<file path="config.mk">
export PLATFORM = asap7
export DESIGN_NAME = fifo_rd_arbiter_flat
export DESIGN_NICKNAME = d
export VERILOG_FILES = /design/src/rtl/fifo_arb_pkg.sv /design/src/rtl/fifo_rd_arbiter_if.sv /design/src/rtl/fifo_rd_arbiter_rr_pick.sv /design/src/rtl/fifo_rd_arbiter.sv /design/src/flat_wrapper.sv
export SDC_FILE = /design/constraint.sdc
export NUM_CORES = 1
export LEC_CHECK = 0
export ABC_AREA = 1
export BUFFER_PORTS_ARGS = -buffer_cell BUFx2_ASAP7_75t_R
export CAP_MARGIN = 20
export CORE_MARGIN = 3
export CORE_UTILIZATION = 45
export CORNER = WC
export CTS_BUF_LIST = BUFx2_ASAP7_75t_R
export DETAILED_ROUTE_END_ITERATION = 8
export PLACE_DENSITY_LB_ADDON = 0.25
export SLEW_MARGIN = 20
export SYNTH_ARGS = -nofsm -noshare
export SYNTH_HDL_FRONTEND = slang
export SYNTH_SLANG_ARGS = --single-unit
</file>
<file path="constraint.sdc">
# times in ps, capacitances in fF
create_clock -name Clk -period 590 [get_ports Clk]
set_input_delay 88.5 -clock Clk [delete_from_list [all_inputs] [get_ports Clk]]
set_output_delay 88.5 -clock Clk [all_outputs]
set_load 3 [all_outputs]
</file>
<file path="src/rtl/fifo_arb_pkg.sv">
// rtl/fifo_arb_pkg.sv - shared state encoding, default parameters and counter width helper
package fifo_arb_pkg;

  localparam int DEF_N_REQ     = 4;
  localparam int DEF_MAX_BURST = 8;
  localparam int DEF_PAUSE_MAX = 4;

  typedef enum logic [1:0] {
    IDLE  = 2'd0,
    BURST = 2'd1,
    PAUSE = 2'd2
  } arb_state_e;

  function automatic int cnt_width(input int max_val);
    return (max_val < 1) ? 1 : $clog2(max_val + 1);
  endfunction

endpackage

</file>
<file path="src/rtl/fifo_rd_arbiter_if.sv">
// rtl/fifo_rd_arbiter_if.sv - requester/FIFO handshake bundle around the read arbiter
interface fifo_rd_arbiter_if import fifo_arb_pkg::*; #(
  parameter int N_REQ = DEF_N_REQ
) ();

  logic [N_REQ-1:0] req;
  logic             fifo_empty;
  logic             fifo_rd_en;
  logic [N_REQ-1:0] gnt;
  logic [N_REQ-1:0] rd_valid;
  logic             busy;

  modport master (
    output req, fifo_empty,
    input  fifo_rd_en, gnt, rd_valid, busy
  );

  modport slave (
    input  req, fifo_empty,
    output fifo_rd_en, gnt, rd_valid, busy
  );

endinterface

</file>
<file path="src/rtl/fifo_rd_arbiter_rr_pick.sv">
// rtl/fifo_rd_arbiter_rr_pick.sv - combinational round-robin winner search starting at ptr
module rr_pick #(
  parameter int N  = 4,
  parameter int IW = (N > 1) ? $clog2(N) : 1
) (
  input  logic [N-1:0]  req,
  input  logic [IW-1:0] ptr,
  output logic [N-1:0]  winner,
  output logic [IW-1:0] idx
);

  logic [IW:0] cand;

  // Walk from the farthest offset down so the candidate closest to ptr is written last.
  always_comb begin
    winner = '0;
    idx    = '0;
    cand   = '0;
    for (int i = N - 1; i >= 0; i--) begin
      cand = {1'b0, ptr} + (IW + 1)'(i);
      if (cand >= (IW + 1)'(N)) cand = cand - (IW + 1)'(N);
      if (req[cand[IW-1:0]]) begin
        winner                 = '0;
        winner[cand[IW-1:0]]   = 1'b1;
        idx                    = cand[IW-1:0];
      end
    end
  end

endmodule

</file>
<file path="src/rtl/fifo_rd_arbiter.sv">
// rtl/fifo_rd_arbiter.sv - round-robin arbiter sharing one FIFO read port with burst and pause limits
module fifo_rd_arbiter import fifo_arb_pkg::*; #(
  parameter int N_REQ     = DEF_N_REQ,
  parameter int MAX_BURST = DEF_MAX_BURST,
  parameter int PAUSE_MAX = DEF_PAUSE_MAX
) (
  input  logic             Clk,
  input  logic             Resetn,
  fifo_rd_arbiter_if.slave bus
);

  localparam int IW = (N_REQ > 1) ? $clog2(N_REQ) : 1;
  localparam int BW = cnt_width(MAX_BURST);
  localparam int PW = cnt_width(PAUSE_MAX);

  arb_state_e       state_q, state_d;
  logic [N_REQ-1:0] gnt_q, gnt_d, rd_valid_q, win;
  logic [IW-1:0]    gidx_q, gidx_d, ptr_q, ptr_d, win_idx, ptr_next;
  logic [BW-1:0]    beat_q, beat_d;
  logic [PW-1:0]    pcnt_q, pcnt_d;
  logic             req_g, rd_en, last_beat, release_g;

  rr_pick #(.N(N_REQ), .IW(IW)) u_pick (
    .req    (bus.req),
    .ptr    (ptr_q),
    .winner (win),
    .idx    (win_idx)
  );

  assign req_g     = bus.req[gidx_q];
  assign rd_en     = (state_q == BURST) && req_g && !bus.fifo_empty;
  assign last_beat = (beat_q == BW'(MAX_BURST - 1));
  assign ptr_next  = (gidx_q == IW'(N_REQ - 1)) ? '0 : gidx_q + IW'(1);

  assign bus.fifo_rd_en = rd_en;
  assign bus.gnt        = gnt_q;
  assign bus.rd_valid   = rd_valid_q;
  assign bus.busy       = (state_q != IDLE);

  always_ff @(posedge Clk or negedge Resetn) begin
    if (!Resetn) begin
      state_q    <= IDLE;
      gnt_q      <= '0;
      rd_valid_q <= '0;
      gidx_q     <= '0;
      ptr_q      <= '0;
      beat_q     <= '0;
      pcnt_q     <= '0;
    end else begin
      state_q    <= state_d;
      gnt_q      <= gnt_d;
      rd_valid_q <= gnt_q & {N_REQ{rd_en}};
      gidx_q     <= gidx_d;
      ptr_q      <= ptr_d;
      beat_q     <= beat_d;
      pcnt_q     <= pcnt_d;
    end
  end

  always_comb begin
    state_d   = state_q;
    gnt_d     = gnt_q;
    gidx_d    = gidx_q;
    ptr_d     = ptr_q;
    beat_d    = beat_q;
    pcnt_d    = pcnt_q;
    release_g = 1'b0;
    case (state_q)
      IDLE: begin
        if (|bus.req) begin
          state_d = BURST;
          gnt_d   = win;
          gidx_d  = win_idx;
          beat_d  = '0;
          pcnt_d  = '0;
        end
      end
      BURST: begin
        if (rd_en) beat_d = beat_q + BW'(1);
        // A last beat coinciding with a req drop falls into this single release.
        if ((rd_en && last_beat) || !req_g) begin
          release_g = 1'b1;
        end else if (bus.fifo_empty) begin
          state_d = PAUSE;
          pcnt_d  = '0;
        end
      end
      PAUSE: begin
        if (req_g && !bus.fifo_empty) begin
          state_d = BURST;
        end else if (!req_g || pcnt_q == PW'(PAUSE_MAX - 1)) begin
          release_g = 1'b1;
        end else begin
          pcnt_d = pcnt_q + PW'(1);
        end
      end
      default: state_d = IDLE;
    endcase
    if (release_g) begin
      state_d = IDLE;
      gnt_d   = '0;
      ptr_d   = ptr_next;
      beat_d  = '0;
      pcnt_d  = '0;
    end
  end

endmodule

</file>
<file path="src/flat_wrapper.sv">
// flat-port wrapper written by rule: the top's interface ports become plain ports
module fifo_rd_arbiter_flat import fifo_arb_pkg::*;
#(
  parameter int N_REQ     = DEF_N_REQ,
  parameter int MAX_BURST = DEF_MAX_BURST,
  parameter int PAUSE_MAX = DEF_PAUSE_MAX
)
  (Clk, Resetn, bus_req, bus_fifo_empty, bus_fifo_rd_en, bus_gnt, bus_rd_valid, bus_busy);
  fifo_rd_arbiter_if #(.N_REQ(N_REQ)) bus_i ();
  input  logic Clk;
  input  logic Resetn;
  input wire logic [$bits(bus_i.req)-1:0] bus_req;
  input wire logic [$bits(bus_i.fifo_empty)-1:0] bus_fifo_empty;
  output wire logic [$bits(bus_i.fifo_rd_en)-1:0] bus_fifo_rd_en;
  output wire logic [$bits(bus_i.gnt)-1:0] bus_gnt;
  output wire logic [$bits(bus_i.rd_valid)-1:0] bus_rd_valid;
  output wire logic [$bits(bus_i.busy)-1:0] bus_busy;
  assign bus_i.req = bus_req;
  assign bus_i.fifo_empty = bus_fifo_empty;
  assign bus_fifo_rd_en = bus_i.fifo_rd_en;
  assign bus_gnt = bus_i.gnt;
  assign bus_rd_valid = bus_i.rd_valid;
  assign bus_busy = bus_i.busy;
  fifo_rd_arbiter #(.N_REQ(N_REQ), .MAX_BURST(MAX_BURST), .PAUSE_MAX(PAUSE_MAX)) u_core (.Clk(Clk), .Resetn(Resetn), .bus(bus_i));
endmodule
</file>
<file path="asap7_excerpts/config.mk">
# From asap7/config.mk (excerpt)
# The design's config.mk overrides what is set with ?=.
export DONT_USE_CELLS          = *x1p*_ASAP7* *xp*_ASAP7*
export DONT_USE_CELLS          += SDF* ICG*
export IO_PLACER_H             ?= M4
export IO_PLACER_V             ?= M5
export PLACE_DENSITY ?= 0.60
export MIN_ROUTING_LAYER       ?= M2
export MIN_CLK_ROUTING_LAYER   ?= M4
export MAX_ROUTING_LAYER       ?= M7
</file>
<file path="asap7_excerpts/tech.lef">
# From asap7/lef/asap7_tech_1x_201209.lef (excerpt)
LAYER M1
  TYPE ROUTING ;
  DIRECTION VERTICAL ;
  PITCH 0.036 ;
  WIDTH 0.018 ;
END M1
LAYER M2
  TYPE ROUTING ;
  DIRECTION HORIZONTAL ;
  WIDTH 0.018 ;
  PITCH 0.045 0.036 ;
END M2
LAYER M3
  TYPE ROUTING ;
  DIRECTION VERTICAL ;
  PITCH 0.036 ;
  WIDTH 0.018 ;
END M3
LAYER M4
  TYPE ROUTING ;
  DIRECTION HORIZONTAL ;
  PITCH 0.048 ;
  WIDTH 0.024 ;
END M4
LAYER M5
  TYPE ROUTING ;
  DIRECTION VERTICAL ;
  PITCH 0.048 ;
  WIDTH 0.024 ;
END M5
LAYER M6
  TYPE ROUTING ;
  DIRECTION HORIZONTAL ;
  PITCH 0.064 ;
  WIDTH 0.032 ;
END M6
LAYER M7
  TYPE ROUTING ;
  DIRECTION VERTICAL ;
  PITCH 0.064 ;
  WIDTH 0.032 ;
  TYPE ROUTING ;
  DIRECTION VERTICAL ;
END M7
# From asap7/lef/asap7sc7p5t_28_R_1x_220121a.lef (excerpt)
SITE asap7sc7p5t
  CLASS CORE ;
  SIZE 0.054 BY 0.270 ;
END asap7sc7p5t
</file>
<file path="asap7_excerpts/setRC.tcl">
# From asap7/setRC.tcl (excerpt)
# kohm/um and fF/um, for estimates until the routed wires are extracted.
set_layer_rc -layer M2 -resistance 4.62311E-02 -capacitance 1.84542E-01
set_layer_rc -layer M3 -resistance 3.63251E-02 -capacitance 1.53955E-01
set_layer_rc -layer M4 -resistance 2.03083E-02 -capacitance 1.89434E-01
set_layer_rc -layer M5 -resistance 1.93005E-02 -capacitance 1.71593E-01
set_layer_rc -layer M6 -resistance 1.18619E-02 -capacitance 1.76146E-01
set_layer_rc -layer M7 -resistance 1.25311E-02 -capacitance 1.47030E-01
set_wire_rc -signal -resistance 3.23151E-02 -capacitance 1.73323E-01
set_wire_rc -clock -resistance 5.13971E-02 -capacitance 1.44549E-01
</file>
<file path="asap7_excerpts/cells.lib">
/* Excerpt of the cell library that the flow read, with its values unchanged. It holds, for a
   selection of cell families, the type with the most instances after synthesis (run 1). It also
   covers part of the worst setup path after synthesis (run 1). Some of that path's arcs have their
   delay table, in full. All files have the units and conditions of the first. Other cells,
   attributes and tables are omitted. */
/* asap7/lib/NLDM/asap7sc7p5t_INVBUF_RVT_SS_nldm_220122.lib.gz */
library (asap7sc7p5t_INVBUF_RVT_SS_nldm_211120) {
  delay_model : table_lookup;
  capacitive_load_unit (1,ff);
  leakage_power_unit : "1pW";
  time_unit : "1ps";
  voltage_unit : "1V";
  nom_temperature : 100;
  nom_voltage : 0.63;
  operating_conditions (PVT_0P63V_100C) {
    process : 1;
    temperature : 100;
    voltage : 0.63;
  }
  cell (INVx1_ASAP7_75t_R) {
    area : 0.04374;
    leakage_power () {
      value : 707.158;
    }
    pin (Y) {
      direction : output;
      function : "!A";
      max_capacitance : 46.08;
    }
    pin (A) {
      direction : input;
      capacitance : 0.578766;
    }
  }
}
/* asap7/lib/NLDM/asap7sc7p5t_OA_RVT_SS_nldm_211120.lib.gz */
library (asap7sc7p5t_OA_RVT_SS_nldm_211120) {
  lu_table_template (delay_template_7x7_x1) {
    variable_1 : input_net_transition;
    variable_2 : total_output_net_capacitance;
  }
  cell (OAI21x1_ASAP7_75t_R) {
    area : 0.11664;
    pin (Y) {
      direction : output;
      function : "(!A1 * !A2) + (!B)";
      max_capacitance : 46.08;
      timing () {
        related_pin : "A1";
        timing_sense : negative_unate;
        timing_type : combinational;
        cell_rise (delay_template_7x7_x1) {
          index_1 ("5, 10, 20, 40, 80, 160, 320");
          index_2 ("0.72, 1.44, 2.88, 5.76, 11.52, 23.04, 46.08");
          values ( \
            "15.1121, 19.7883, 28.9971, 47.2945, 83.7666, 156.639, 302.286", \
            "16.5229, 21.1769, 30.4519, 48.7132, 85.1922, 158.079, 303.734", \
            "19.5484, 24.2141, 33.5061, 51.8059, 88.3018, 161.168, 306.681", \
            "24.8917, 30.4295, 39.6214, 58.0573, 94.6198, 167.424, 312.977", \
            "31.8561, 39.0261, 51.4414, 71.398, 107.616, 180.421, 324.972", \
            "40.9658, 50.5657, 66.8712, 93.0214, 134.208, 206.731, 351.596", \
            "53.2179, 65.57, 86.8311, 121.583, 175.307, 259.489, 403.246" \
          );
        }
      }
    }
    pin (A1) {
      direction : input;
      capacitance : 1.02824;
    }
    pin (A2) {
      direction : input;
      capacitance : 0.874367;
    }
    pin (B) {
      direction : input;
      capacitance : 1.16756;
    }
  }
}
/* asap7/lib/NLDM/asap7sc7p5t_SEQ_RVT_SS_nldm_220123.lib */
library (asap7sc7p5t_SEQ_RVT_SS_nldm_220123) {
  lu_table_template (delay_template_7x7) {
    variable_1 : input_net_transition;
    variable_2 : total_output_net_capacitance;
  }
  cell (DFFASRHQNx1_ASAP7_75t_R) {
    area : 0.37908;
    pin (QN) {
      direction : output;
      function : "IQN";
      max_capacitance : 46.08;
      timing () {
        related_pin : "CLK";
        timing_sense : non_unate;
        timing_type : rising_edge;
        cell_rise (delay_template_7x7) {
          index_1 ("5, 10, 20, 40, 80, 160, 320");
          index_2 ("0.72, 1.44, 2.88, 5.76, 11.52, 23.04, 46.08");
          values ( \
            "75.4111, 83.5419, 97.0244, 119.339, 158.132, 232.379, 380.235", \
            "77.2531, 85.3986, 98.8772, 121.191, 159.987, 234.236, 382.081", \
            "80.9714, 89.1247, 102.605, 124.919, 163.711, 237.961, 385.814", \
            "87.9139, 96.0466, 109.524, 131.846, 170.7, 245.036, 392.446", \
            "98.813, 106.946, 120.426, 142.748, 181.592, 255.913, 403.476", \
            "114.235, 122.371, 135.837, 158.144, 196.988, 271.286, 418.959", \
            "135.732, 143.872, 157.338, 179.663, 218.5, 292.651, 440.443" \
          );
        }
      }
    }
    pin (CLK) {
      direction : input;
      capacitance : 0.433982;
    }
    pin (D) {
      direction : input;
      capacitance : 0.527811;
    }
    pin (RESETN) {
      direction : input;
      capacitance : 0.704025;
    }
    pin (SETN) {
      direction : input;
      capacitance : 1.02641;
    }
    ff (IQN,IQNN) {
      clear : "!SETN";
      clocked_on : "CLK";
      next_state : "!D";
      preset : "!RESETN";
    }
  }
}
/* asap7/lib/NLDM/asap7sc7p5t_SIMPLE_RVT_SS_nldm_211120.lib.gz */
library (asap7sc7p5t_SIMPLE_RVT_SS_nldm_211120) {
  lu_table_template (delay_template_7x7_x1) {
    variable_1 : input_net_transition;
    variable_2 : total_output_net_capacitance;
  }
  cell (NAND2x1_ASAP7_75t_R) {
    area : 0.08748;
    leakage_power () {
      value : 1019.9;
    }
    pin (Y) {
      direction : output;
      function : "(!A) + (!B)";
      max_capacitance : 46.08;
    }
    pin (A) {
      direction : input;
      capacitance : 0.924899;
    }
    pin (B) {
      direction : input;
      capacitance : 0.924444;
    }
  }
  cell (NOR2x1_ASAP7_75t_R) {
    area : 0.08748;
    leakage_power () {
      value : 1352.53;
    }
    pin (Y) {
      direction : output;
      function : "(!A * !B)";
      max_capacitance : 46.08;
    }
    pin (A) {
      direction : input;
      capacitance : 0.940205;
    }
    pin (B) {
      direction : input;
      capacitance : 0.955654;
    }
  }
  cell (NOR2x2_ASAP7_75t_R) {
    area : 0.1458;
    pin (Y) {
      direction : output;
      function : "(!A * !B)";
      max_capacitance : 92.16;
      timing () {
        related_pin : "A";
        timing_sense : negative_unate;
        timing_type : combinational;
        cell_fall (delay_template_7x7_x1) {
          index_1 ("5, 10, 20, 40, 80, 160, 320");
          index_2 ("1.44, 2.88, 5.76, 11.52, 23.04, 46.08, 92.16");
          values ( \
            "11.87, 15.5269, 22.6704, 36.7496, 64.7385, 120.591, 232.216", \
            "13.6307, 17.3218, 24.4752, 38.583, 66.4719, 122.514, 233.964", \
            "17.3394, 21.0261, 28.1682, 42.2903, 70.3239, 126.044, 237.526", \
            "23.4837, 28.217, 35.8655, 49.7861, 77.8658, 133.561, 245", \
            "32.3433, 38.6908, 49.063, 65.4783, 93.3332, 148.762, 260.024", \
            "44.9581, 53.5705, 68.2918, 90.2638, 124.331, 180.395, 291.219", \
            "63.4885, 75.2719, 95.1089, 125.308, 172.747, 242.665, 354.188" \
          );
        }
      }
    }
    pin (A) {
      direction : input;
      capacitance : 1.81013;
    }
    pin (B) {
      direction : input;
      capacitance : 1.92722;
    }
  }
}
</file>
# Yosys cells after proc, flatten, opt, wreduce, memory -nomap -nowiden
# Index checks and enable logic that the tools add are counted.
[word_totals]
regBits = 21
in_bits = 7
out_inout_bits = 10
word_cells = 122
[classes]
n_addsub = 10
magnitude_cmp = 13
n_eq_ne = 12
n_mux = 55
bitwise = 1
n_reduce_logical = 24
[op_table]
columns = ["cell", "count"]
rows = [
  ["2-to-1 mux 4 bit", 10],
  ["2-to-1 mux 2 bit", 14],
  ["2-to-1 mux 3 bit", 6],
  ["< comparator 2 x 3 -> 1 bit, second input constant", 5],
  ["2-to-1 mux 1 bit", 12],
  ["inequality test 3 x 2 -> 1 bit, second input constant", 4],
  ["binary-select mux 1 bit (select 2 bit)", 5],
  ["greater-or-equal comparator 3 bit, second input constant", 3],
  ["inequality test 3 x 1 -> 1 bit, second input constant", 3],
  ["one-hot mux 3 bit (3 select lines)", 1],
  ["demux 1 bit (select 2 bit)", 4],
  ["greater-or-equal comparator 2 x 1 -> 1 bit, second input constant", 4],
  ["logical AND 1 bit", 8],
  ["one-hot mux 4 bit (2 select lines)", 1],
  ["subtractor 2 x 1 -> 2 bit, second input constant", 4],
  ["adder 2 x 2 -> 3 bit, second input constant", 2],
  ["one-hot mux 2 bit (3 select lines)", 1],
  ["AND reduction 6 bit", 1],
  ["nonzero test 2 bit", 3],
  ["adder 4 x 1 -> 4 bit, second input constant", 1],
  ["AND 4 bit", 1],
  ["equality test 2 bit, second input constant", 2],
  ["equality test 4 x 3 -> 1 bit, second input constant", 1],
  ["AND reduction 2 bit", 2],
  ["15 further kinds", 17],
]

# Longest topological paths before layout
# Gate-level depths: netlist (run 1).
[depth]
depth_word = 14
mapped_depth = 11
mapped_depth_nobuf = 11

# By module
# Synthesis (run 1) repeated with hierarchy kept, for this count alone.
[unflattened]
cells_unflattened = 203
area_unflattened_um2 = 25.632
[modules_own_cells]
columns = ["module", "n_inst", "cells_each", "area_each_um2", "seq_area_each_um2"]
rows = [
  ["fifo_rd_arbiter", 1, 140, 19.187, 7.961],
  ["rr_pick", 1, 63, 6.444, 0.000],
]

# Worst setup path before layout (run 1)
# OpenSTA, ideal clock, no wires.
[synth_timing]
path_type = "register -> register"
startpoint = "register u_core.gidx_q[0]"
endpoint = "register u_core.state_q[0]"
setup_ps = 37.1
arrival_time_ps = 463.0
slack_ps = 89.9
stages_incl_launch_ff = 11
period_less_slack_ps = 500.1
cell_sequence = "DFFASRHQNx1 INVx3 NOR2x2 NOR2x2 OAI21x1 NAND2x1 OAI21x1 NOR2x2 AOI21x1 NAND2x1 OAI21x1"
[synth_between]
elab_chain_len = 10
word_cells_on_any_way = 19
classes_between = "eq/ne (4); mux (7); reduce/logical (8)"
[synth_rtl]
columns = ["element", "line", "source"]
rows = [
  ["start: declaration", "fifo_rd_arbiter.sv:18", "logic [IW-1:0] gidx_q, gidx_d, ptr_q, ptr_d, win_idx, ptr_next;"],
  ["start signal: assignment", "fifo_rd_arbiter.sv:53", "gidx_q <= gidx_d;"],
  ["binary-select mux 1 bit (select 2 bit) (*)", "fifo_rd_arbiter.sv:30", "assign req_g = bus.req[gidx_q];"],
  ["2-to-1 mux 1 bit (not written as such) (*)", "fifo_rd_arbiter.sv:30", ""],
  ["logical AND 1 bit (2 in series)", "fifo_rd_arbiter.sv:31", "assign rd_en = (state_q == BURST) && req_g && !bus.fifo_empty;"],
  ["logical AND 1 bit", "fifo_rd_arbiter.sv:81", "if ((rd_en && last_beat) || !req_g) begin"],
  ["logical OR 1 bit", "fifo_rd_arbiter.sv:81", ""],
  ["2-to-1 mux 1 bit", "fifo_rd_arbiter.sv:81", ""],
  ["one-hot mux 1 bit (2 select lines)", "fifo_rd_arbiter.sv:68", "case (state_q)"],
  ["inequality test 3 x 1 -> 1 bit (no line) / inequality test 3 x 2 -> 1 bit (equally long branches)", "--", ""],
  ["AND reduction 4 bit (no line)", "--", ""],
  ["end signal: assignment", "fifo_rd_arbiter.sv:50", "state_q <= state_d;"],
  ["end: declaration", "fifo_rd_arbiter.sv:16", "arb_state_e state_q, state_d;"],
]
# Mark *: on every way between the ends. The rest lies on a longest branch, timed or not. The select of a mux whose other input is x is not followed.
# A chain may end at the register's enable or synchronous reset.

# Worst setup path after layout (run 1)
# Ends and elaborated chain as after synthesis.

# Cells and area after synthesis (run 1), for the excerpt's cell types
[synth_cell_usage]
columns = ["cell", "count", "total_area_um2"]
rows = [
  ["INVx1", 36, 1.575],
  ["NAND2x1", 28, 2.449],
  ["NOR2x1", 25, 2.187],
  ["DFFASRHQNx1", 21, 7.961],
  ["OAI21x1", 18, 2.100],
  ["NOR2x2", 5, 0.729],
  ["other types (18)", 65, 6.882],
  ["total", 198, 23.882],
]

# Slew, load and delay along the worst setup path after synthesis (run 1)
# OpenSTA, ideal clock, no wires.
[synth_launch]
path_type = "register -> register"
launch_clock_arrival_ps = 0.0
[synth_arcs]
columns = ["cell", "arc", "edge_in_out", "input_transition_ps", "fanout", "load_fF", "cell_delay_ps", "t_out_ps"]
rows = [
  ["DFFASRHQNx1", "CLK -> QN", "rise -> rise", 0.0, 5, 5.00, 111.6, 111.6],
  ["INVx3", "A -> Y", "rise -> fall", 90.6, 3, 4.74, 34.1, 145.7],
  ["NOR2x2", "B -> Y", "fall -> rise", 36.8, 1, 1.76, 21.4, 167.1],
  ["NOR2x2", "A -> Y", "rise -> fall", 26.9, 3, 2.98, 23.8, 190.9],
  ["OAI21x1", "A1 -> Y", "fall -> rise", 29.3, 5, 4.62, 47.4, 238.4],
  ["NAND2x1", "B -> Y", "rise -> fall", 77.3, 2, 1.45, 29.1, 267.4],
  ["OAI21x1", "A2 -> Y", "fall -> rise", 33.4, 7, 6.42, 58.6, 326.1],
  ["NOR2x2", "B -> Y", "rise -> fall", 101.6, 5, 4.16, 44.5, 370.6],
  ["AOI21x1", "A2 -> Y", "fall -> rise", 45.4, 4, 4.54, 49.5, 420.1],
  ["NAND2x1", "B -> Y", "rise -> fall", 77.9, 1, 0.87, 23.7, 443.9],
  ["OAI21x1", "A2 -> Y", "fall -> rise", 27.5, 1, 0.53, 19.2, 463.0],
]
[synth_path_end]
arrival_time_ps = 463.0
required_time_ps = 552.9
slack_ps = 89.9

==> results of run 1 <==
==> area by class of cell <==
cell class,count,area [um^2]
clock buffer,3,0.219
clock inverter,1,0.0583
fill,304,23.4
inverter,37,1.65
multi-input combinational,135,13.8
sequential,21,7.96
tap,52,1.52
tie,21,0.919
timing repair buffer,17,1.24
==> cells in the mapped netlist, drive strengths merged <==
master	count	area, um^2
AND3	3	0.262
XNOR2	1	0.160
OAI22	3	0.437
NAND2	28	2.45
OR4	1	0.117
OR3	2	0.175
NOR2	30	2.92
AND4	2	0.219
OA21	2	0.204
OAI21	18	2.10
AND2	12	1.05
NAND3	5	0.802
TIEHI	1	0.0437
AOI22	3	0.437
BUF	4	0.437
DFFASRHQN	21	7.96
INV	37	1.65
AO21	17	1.49
AOI21	7	0.816
XOR2	1	0.160
==> logic make-up after synthesis <==
| group | Yosys count |
|---|---|
| flops | 21 |
| xor+xnor | 2 |
| buf+inv | 41 |
| simple gates | 83 |
| compound gates | 50 |
| other cells | 1 |
==> final timing paths <==
| check | to |
|---|---|
| min in group Clk | u_core.bus.gnt[3]$_DFFE_PN0P_ |
| worst min register to register | u_core.beat_q[3]$_DFFE_PN0P_ |
| worst min-delay path | u_core.gidx_q[0]$_DFFE_PN0P_ |
| max in group asynchronous | u_core.ptr_q[0]$_DFFE_PN0P_ |
| worst max register to register | u_core.state_q[0]$_DFFE_PN0P_ |
| worst max-delay path | u_core.state_q[0]$_DFFE_PN0P_ |
==> critical path, cell delays in order (launching register included) <==
cell and delay, ps:
DFFASRHQNx1 133, INVx3 36, NOR2x2 22, NOR2x2 24, OAI21x1 51, NAND2x1 31, OAI21x1 65, NOR2x2 50
AOI21x1 56, NAND2x1 26, OAI21x1 21
==> per-stage QoR <==
step | setup WS (ps) | power, uW
after floorplan | 89.9 | 189
after global placement | 65.7 | 206
after detailed placement | 53.9 | 206
after CTS | 45.3 | 221
after global routing | 17.8 | 232
final | 45.9 | 220
==> state kept, by name, summed over array words and instances, names as in the netlist <==
signal	flops
u_core.beat_q	4
u_core.state_q	2
u_core.ptr_q	2
u_core.bus.rd_valid	4
u_core.pcnt_q	3
u_core.bus.gnt	4
u_core.gidx_q	2
==> placed cells by master, fill, tap and decap left out <==
cell	n
AND4x2	1
OR4x2	1
XOR2x2	1
OR3x1	2
INVx1	36
AOI22x1	3
NOR2x2	5
OAI22x1	3
OAI21x1	18
TIEHIx1	21
DFFASRHQNx1	21
OA21x2	2
BUFx2	20
NAND3x1	5
INVx2	1
NAND2x1	28
AO21x1	17
AOI21x1	7
INVx3	1
AND2x2	12
AND3x1	3
NOR2x1	25
XNOR2x2	1
AND4x1	1
==> metal layers <==
metal  up-vias  share of wire  GRT usage
M2         886           0.44     0.0705
M4          12          0.075    0.00975
M7           -              0          0
M6           0              0          0
M3          68           0.45     0.0525
M5           0          0.029    0.00743
M1         676              -          -
==> report_power, final <==
part / switching, uW / internal (uW) / leakage [uW]
Sequential: 11.3 / 39.9 / 0.0429
Clock: 10.3 / 4.48 / 0.00354
Combinational: 96.6 / 57.2 / 0.200
Total: 118 / 102 / 0.247
==> impl_metrics.csv, run 1 <==
group,metric,value,unit
sta,rsz0062_at_grt,"false",
clock_network,clock_path_buffers,2,
power_and_ir_drop,p_leak,0.247,uW
power_and_ir_drop,power_density,8040,nW/um^2
detailed_routing,vias,1642,
detailed_routing,wl_m4,31,um
sta,min_period_over_period,0.922,
outcome,status,"complete, no violations",
die,core-area,50.8,um^2
clock_network,insertion_delay,70,ps
clock_network,cts_buffers,3,
sta,period_minus_slack,544,ps
detailed_routing,drt-m2-wl,182,um
clock_network,clock_sinks,21,
detailed_routing,wire_per_inst,1.44,um
clock_network,post_cts_resized,0,
worst_setup_path,rrSetupSlack,46,ps
yosys,synthXorXnorAreaFrac,0.0134,
grt,first_global_vias,1441,
sta,worst_pin_slew,143,ps
yosys,synth-compound-area-share,0.230,
grt,overflow,0,
placed_design,dpl.cell_count,283,
detailed_routing,dr_wl_m3,187,um
sta,tns,0,ps
yosys,syn_area,23.9,um^2
power_and_ir_drop,ir_worst_vdd,0.00164,V
worst_setup_path,r2r_cells,10,
worst_setup_path,cp_max_fo,7,
sta,hold_violations,0,
detailed_routing,first_iter_violations,31,
clock_network,root_buffer,"BUFx2",
sta,setup_violations,0,
yosys,synth-adder-area-share,0,
die,row_count,26,
die,ios,17,
placed_design,dpl.hpwl,343,um
sta,slew-limit-headroom,0.552,
die,start_util,0.470,
detailed_routing,drc,0,
yosys,synth_simple_gate_area_frac,0.335,
cells_and_area,instances_no_fill,287,
detailed_routing,postRouteAntennaNets,0,
worst_setup_path,required,634,ps
yosys,synth_comb_area_leader,"simple AND/OR/NAND/NOR gates",
sta,fin_hold_ws,27.7,ps
cells_and_area,n_antenna_cell,0,
yosys,synth.yosys.seq_area_share,0.333,
detailed_routing,routed_wirelength,413,um
sta,finClkSkew,6.26,ps
clock_network,postCtsSetupRepairBufs,0,
grt,track_usage,0.0289,
worst_setup_path,arrival,588,ps
cells_and_area,fin_area,27.4,um^2
yosys,ys_types,24,
worst_setup_path,critical_path_class,"flip-flop to flip-flop",
cells_and_area,area.growth.synth_to_final,14.5,%
grt,grt_pass1_wl,685,um
min_path,min_path_type,"input pin to asynchronous set/reset pin",
clock_network,h-tree-depth,1,
clock_network,cts_tree,"done",
worst_setup_path,r2r-start,"u_core.gidx_q[0]$_DFFE_PN0P_",
grt,grt_max_degree,22,
die,dieArea,176,um^2
sta,slew_violations,0,
cells_and_area,finalNetCount,243,
placed_design,port_buffers,16,
die,die_x,13.3,um
clock_network,path_clk_slew,58,ps
clock_network,holdBufCountCts,0,
yosys,yosysWarnings,1,
worst_setup_path,critPathLaunch,"u_core.gidx_q[0]$_DFFE_PN0P_",
detailed_routing,vias_per_cell,5.72,
sta,max_freq,1840,MHz
die,fp.dieH,13.3,um
placed_design,placed_cell_area,27.1,um^2
cells_and_area,postLayoutCoreUtil,0.538,
worst_setup_path,start_kind,"flip-flop",
cells_and_area,layout-drive-gt1-share,0.191,
worst_setup_path,critPathCaptureType,"flip-flop",
placed_design,gp_congestion,0.520,
detailed_routing,drt-pass1-iter-count,3,
yosys,avgSynthCellArea,0.121,um^2
job,maxCapViolCount,0,
yosys,ys_seq_elements,21,
yosys,syn_inst,198,
(Power assumes the default switching activity.)
==> run 2, diff against run 1 <==
Settings changed: ABC_AREA 1 to not set.
==> impl_metrics.csv, run 2 <==
group,metric,value,unit
sta,min_period_over_period,0.896,
yosys,syn_area,19.9,um^2
clock_network,postCtsSetupRepairBufs,0,
die,fp.dieH,12.7,um
power_and_ir_drop,power_density,6700,nW/um^2
outcome,status,"complete, no violations",
sta,slew_violations,0,
sta,tns,0,ps
sta,period_minus_slack,529,ps
yosys,ys_seq_elements,21,
worst_setup_path,start_kind,"flip-flop",
clock_network,root_buffer,"BUFx2",
grt,grt_pass1_wl,598,um
die,row_count,23,
grt,grt_max_degree,22,
yosys,synthTopCellsByCount,"25 x INVx1, 21 x DFFASRHQNx1, 18 x AO21x1, 10 x NAND2x1, 8 x AND2x2",
yosys,synth_most_common_cell,"INVx1",
sta,rsz0062_at_grt,"false",
clock_network,cts_buffers,3,
placed_design,dpl.hpwl,299,um
yosys,synthFlopType,"DFFASRHQNx1",
detailed_routing,vias,1399,
yosys,synth-async-reset-ratio,1.00,
worst_setup_path,critPathMaxStageDelay,137,ps
die,dieArea,160,um^2
sta,hold_violations,0,
clock_network,insertion_delay,69,ps
detailed_routing,drc,0,
power_and_ir_drop,p_leak,0.204,uW
yosys,synth_top_area_cell,"DFFASRHQNx1",
grt,first_global_vias,1306,
placed_design,placed_cell_area,22.8,um^2
detailed_routing,postRouteAntennaNets,0,
grt,overflow,0,
detailed_routing,drt-pass1-iter-count,3,
cells_and_area,final_common_cell,"INVx1",
clock_network,path_clk_slew,53,ps
yosys,synth.yosys.seq_area_share,0.399,
worst_setup_path,critical_path_class,"flip-flop to output pin",
yosys,synth_comb_area_leader,"compound AO/OA/AOI/OAI gates",
die,ios,17,
job,maxCapViolCount,0,
die,die_x,12.7,um
grt,track_usage,0.0279,
cells_and_area,area.growth.synth_to_final,15.9,%
sta,slew-limit-headroom,0.570,
min_path,min_path_type,"input pin to asynchronous set/reset pin",
detailed_routing,first_iter_violations,18,
cells_and_area,layout-drive-gt1-share,0.268,
placed_design,port_buffers,16,
yosys,synth-adder-area-share,0,
worst_setup_path,worstPathCellList,"INVx2 > AO211x2 > AND4x1 > BUFx2",
worst_setup_path,cp_top_family,"flip-flops",
clock_network,holdBufCountCts,0,
yosys,yosysWarnings,1,
yosys,avgSynthCellArea,0.134,um^2
worst_setup_path,crit_slowest_cell,"DFFASRHQNx1",
power_and_ir_drop,ir_worst_vdd,0.00217,V
detailed_routing,vias_per_cell,6.11,
cells_and_area,finalNetCount,191,
cells_and_area,postLayoutCoreUtil,0.565,
sta,worst_pin_slew,138,ps
clock_network,cts_tree,"done",
die,core-area,40.9,um^2
clock_network,clock_path_buffers,2,
yosys,synthXorXnorAreaFrac,0.00805,
clock_network,h-tree-depth,1,
cells_and_area,fin_area,23.1,um^2
sta,setup_violations,0,
detailed_routing,routed_wirelength,361,um
sta,finClkSkew,6.80,ps
yosys,synth_simple_gate_area_frac,0.228,
sta,max_freq,1890,MHz
clock_network,post_cts_resized,0,
yosys,synth-compound-area-share,0.279,
yosys,ys_top_cells_by_area,"DFFASRHQNx1 40%, AO21x1 7.9%, INVx1 5.5%",
worst_setup_path,required,501,ps
cells_and_area,n_antenna_cell,0,
worst_setup_path,cp_max_fo,7,
yosys,ys_types,34,
detailed_routing,wire_per_inst,1.58,um
placed_design,gp_congestion,0.489,
die,start_util,0.487,
worst_setup_path,critPathCaptureType,"output pin",
worst_setup_path,arrival,440,ps
power_and_ir_drop,power.total,155,uW
yosys,yosys.area.top_type_share,0.399,
yosys,syn_inst,149,
worst_setup_path,crit_buf_inv,2,
clock_network,clock_sinks,21,
cells_and_area,final_cell_mix,"25 x INVx1, 21 x DFFASRHQNx1, 21 x TIEHIx1",
-- run 2: cell types whose count changed after synthesis, moves of 5 or more --
cell | previous run | this run
NOR2x1 | 25 | 5
NAND2x1 | 28 | 10
OAI21x1 | 18 | 5
INVx1 | 36 | 25
NOR2x2 | 5 | 0
OA21x2 | 2 | 7
-- run 2: worst register-to-register path, stage delays in order (launching register included) --
cell         delay (ps)
DFFASRHQNx1         137
INVx2                38
AO211x2              65
AND4x1               78
AOI221x1             75
OA21x2               50
NOR2x1               15
-- run 2: worst paths after layout --
check                                              from                       endpoint  slack [ps]  depth (start not counted)
setup / recovery           u_core.gidx_q[1]$_DFFE_PN0P_                 bus_fifo_rd_en          61                          4
min in group Clk                             bus_req[0]  u_core.bus.gnt[0]$_DFFE_PN0P_          72                          2
hold reg to reg            u_core.beat_q[3]$_DFFE_PN0P_   u_core.beat_q[3]$_DFFE_PN0P_          80                          1
setup reg to reg           u_core.gidx_q[1]$_DFFE_PN0P_   u_core.pcnt_q[2]$_DFFE_PN0P_         113                          6
max in group asynchronous                        Resetn  u_core.bus.gnt[1]$_DFFE_PN0P_         523                          1
hold / removal                                   Resetn   u_core.pcnt_q[2]$_DFFE_PN0P_          29                          1
-- run 2: final cells by class --
class / instances / area [um^2]
clock buffer: 4 / 0.292
timing repair buffer: 16 / 1.17
fill: 257 / 17.8
sequential: 21 / 7.96
multi-input combinational: 95 / 10.3
tap: 46 / 1.34
tie: 21 / 0.919
inverter: 26 / 1.15
-- run 2: per-stage QoR --
| stage | cells | hold slack, ps | worst slack, ps |
|---|---|---|---|
| after detailed placement | 225 | 81.5 | 108 |
| final | 229 | 28.7 | 61.3 |
| after floorplan | 169 | 60.3 | 138 |
| after CTS | 229 | 28.0 | 56.7 |
| after global placement | 225 | 80.1 | 115 |
| after global routing | 229 | 29.7 | 42.0 |
-- run 2: routing by layer --
metal  routed length [um]  global-route usage  vias up
M6                      0                   0        0
M2                    147              0.0626      763
M7                      0                   0        -
M5                      9             0.00818        0
M4                     37              0.0132       10
M1                      -                   -      559
M3                    167              0.0518       67
-- run 2: cell families (layout without fill, tap and decap cells) --
group,after synthesis,count (layout)
flip-flops,21,21
AND/OR/NAND/NOR,47,47
XOR/XNOR,1,1
buffers and inverters,32,46
other,1,21
AO/OA/AOI/OAI,47,47
-- run 2: where the power goes --
group | switching, uW | total [uW] | leakage (uW) | internal (uW)
registers | 11.6 | 49.1 | 0.0429 | 37.5
logic | 47.9 | 90.8 | 0.157 | 42.7
clock network | 9.47 | 14.9 | 0.00377 | 5.38
total | 68.9 | 155 | 0.204 | 85.6
==> run 3, diff against run 2 <==
Settings changed: CORE_ASPECT_RATIO set to 1.2, GPL_ROUTABILITY_DRIVEN set to 1.
==> impl_metrics.csv, run 3 (synthesis gave the netlist of run 2 again) <==
group,metric,value,unit
outcome,status,"complete, no violations",
sta,setup_violations,0,
grt,track_usage,0.0290,
sta,slew_violations,0,
worst_setup_path,r2r-start,"u_core.gidx_q[1]$_DFFE_PN0P_",
sta,worst_pin_slew,136,ps
die,start_util,0.469,
worst_setup_path,rrSetupSlack,100,ps
cells_and_area,finalNetCount,191,
worst_setup_path,reg2reg_to,"u_core.pcnt_q[2]$_DFFE_PN0P_",
clock_network,h-tree-depth,1,
worst_setup_path,start_kind,"flip-flop",
grt,grt_max_degree,22,
sta,max_freq,1880,MHz
detailed_routing,routed_wirelength,378,um
clock_network,path_clk_slew,58,ps
detailed_routing,first_iter_violations,85,
cells_and_area,final_common_cell,"INVx1",
clock_network,insertion_delay,70,ps
worst_setup_path,r2r_cells,6,
cells_and_area,n_antenna_cell,0,
detailed_routing,drt-pass1-iter-count,3,
detailed_routing,drc,0,
clock_network,postCtsSetupRepairBufs,0,
sta,finClkSkew,7.79,ps
worst_setup_path,critical_path_class,"flip-flop to output pin",
job,maxCapViolCount,0,
worst_setup_path,critPathLaunch,"u_core.gidx_q[1]$_DFFE_PN0P_",
clock_network,cts_tree,"done",
die,core-area,42.5,um^2
placed_design,dpl.hpwl,309,um
clock_network,holdBufCountCts,0,
sta,slew-limit-headroom,0.575,
die,fp.dieH,13.3,um
worst_setup_path,arrival,443,ps
cells_and_area,final_cell_mix,"25 x INVx1, 21 x DFFASRHQNx1, 21 x TIEHIx1",
clock_network,clock_path_buffers,2,
placed_design,port_buffers,16,
die,dieArea,160,um^2
detailed_routing,vias_per_cell,5.91,
power_and_ir_drop,power_density,6690,nW/um^2
die,die_x,12.1,um
sta,tns,0,ps
worst_setup_path,required,501,ps
power_and_ir_drop,p_leak,0.204,uW
clock_network,post_cts_resized,0,
min_path,min_path_type,"input pin to asynchronous set/reset pin",
clock_network,cts_buffers,3,
grt,first_global_vias,1321,
sta,min_period_over_period,0.900,
power_and_ir_drop,ir_worst_vdd,0.00132,V
grt,grt_pass1_wl,617,um
cells_and_area,area.growth.synth_to_final,16.7,%
placed_design,gp_congestion,0.496,
placed_design,placed_cell_area,23.0,um^2
clock_network,root_buffer,"BUFx2",
cells_and_area,fin_area,23.3,um^2
die,row_count,26,
detailed_routing,postRouteAntennaNets,0,
worst_setup_path,cp_max_fo,7,
detailed_routing,wire_per_inst,1.61,um
clock_network,clock_sinks,21,
sta,hold_violations,0,
die,ios,17,
sta,rsz0062_at_grt,"false",
cells_and_area,layout-drive-gt1-share,0.268,
worst_setup_path,critPathCaptureType,"output pin",
grt,overflow,0,
detailed_routing,vias,1388,
sta,period_minus_slack,531,ps
sta,fin_hold_ws,26.0,ps
==> run 3: cell count changes in the layout (fill, tap and decap cells not counted), sizes merged <==
cell	delta
BUF	-1
INV	+1
==> run 3: stage by stage <==
stage | total power [uW] | util | cells | setup WS (ps)
finish | 156 | 0.548 | 235 | 58.7
global route | 163 | 0.548 | 235 | 36.3
CTS | 157 | 0.548 | 235 | 54.3
detailed placement | 142 | 0.541 | 231 | 107
global placement | 141 | 0.541 | 231 | 116
floorplan | 130 | - | 169 | 138
==> run 3: cell type report <==
class | count | area (um^2)
clock inverters | 1 | 0.0583
fillers | 235 | 19.2
inverters | 26 | 1.15
well taps | 52 | 1.52
clock buffers | 3 | 0.219
tie cells | 21 | 0.919
flip-flops and latches | 21 | 7.96
repair buffers | 16 | 1.17
multi-input cells | 95 | 10.3
==> run 3: routing by layer <==
layer | wire, um | share of wire | vias to the layer above | global-route usage
M7 | 0 | 0 | - | 0
M4 | 33 | 0.087 | 11 | 0.0129
M3 | 198 | 0.52 | 56 | 0.0614
M6 | 0 | 0 | 0 | 0
M1 | - | - | 559 | -
M5 | 11 | 0.029 | 0 | 0.00771
M2 | 134 | 0.35 | 762 | 0.0579
==> run 3: critical path, stage by stage, from the launching register on <==
cell	delay [ps]
DFFASRHQNx1	139
INVx2	38
AO211x2	65
AND4x1	77
BUFx2	52
==> run 3: power by group <==
part           internal (uW)  switching [uW]  leakage [uW]
clock network           4.47            10.0       0.00354
logic                   42.7            49.0         0.157
registers               37.5            11.7        0.0429
==> run 3: worst max path at each step <==
stage | slack [ps] | to
floorplan | 138 | u_core.pcnt_q[2]$_DFFE_PN0P_
global placement | 116 | u_core.pcnt_q[2]$_DFFE_PN0P_
detailed placement | 107 | u_core.pcnt_q[2]$_DFFE_PN0P_
CTS | 54 | bus_fifo_rd_en
global route | 36 | bus_fifo_rd_en
finish | 59 | bus_fifo_rd_en
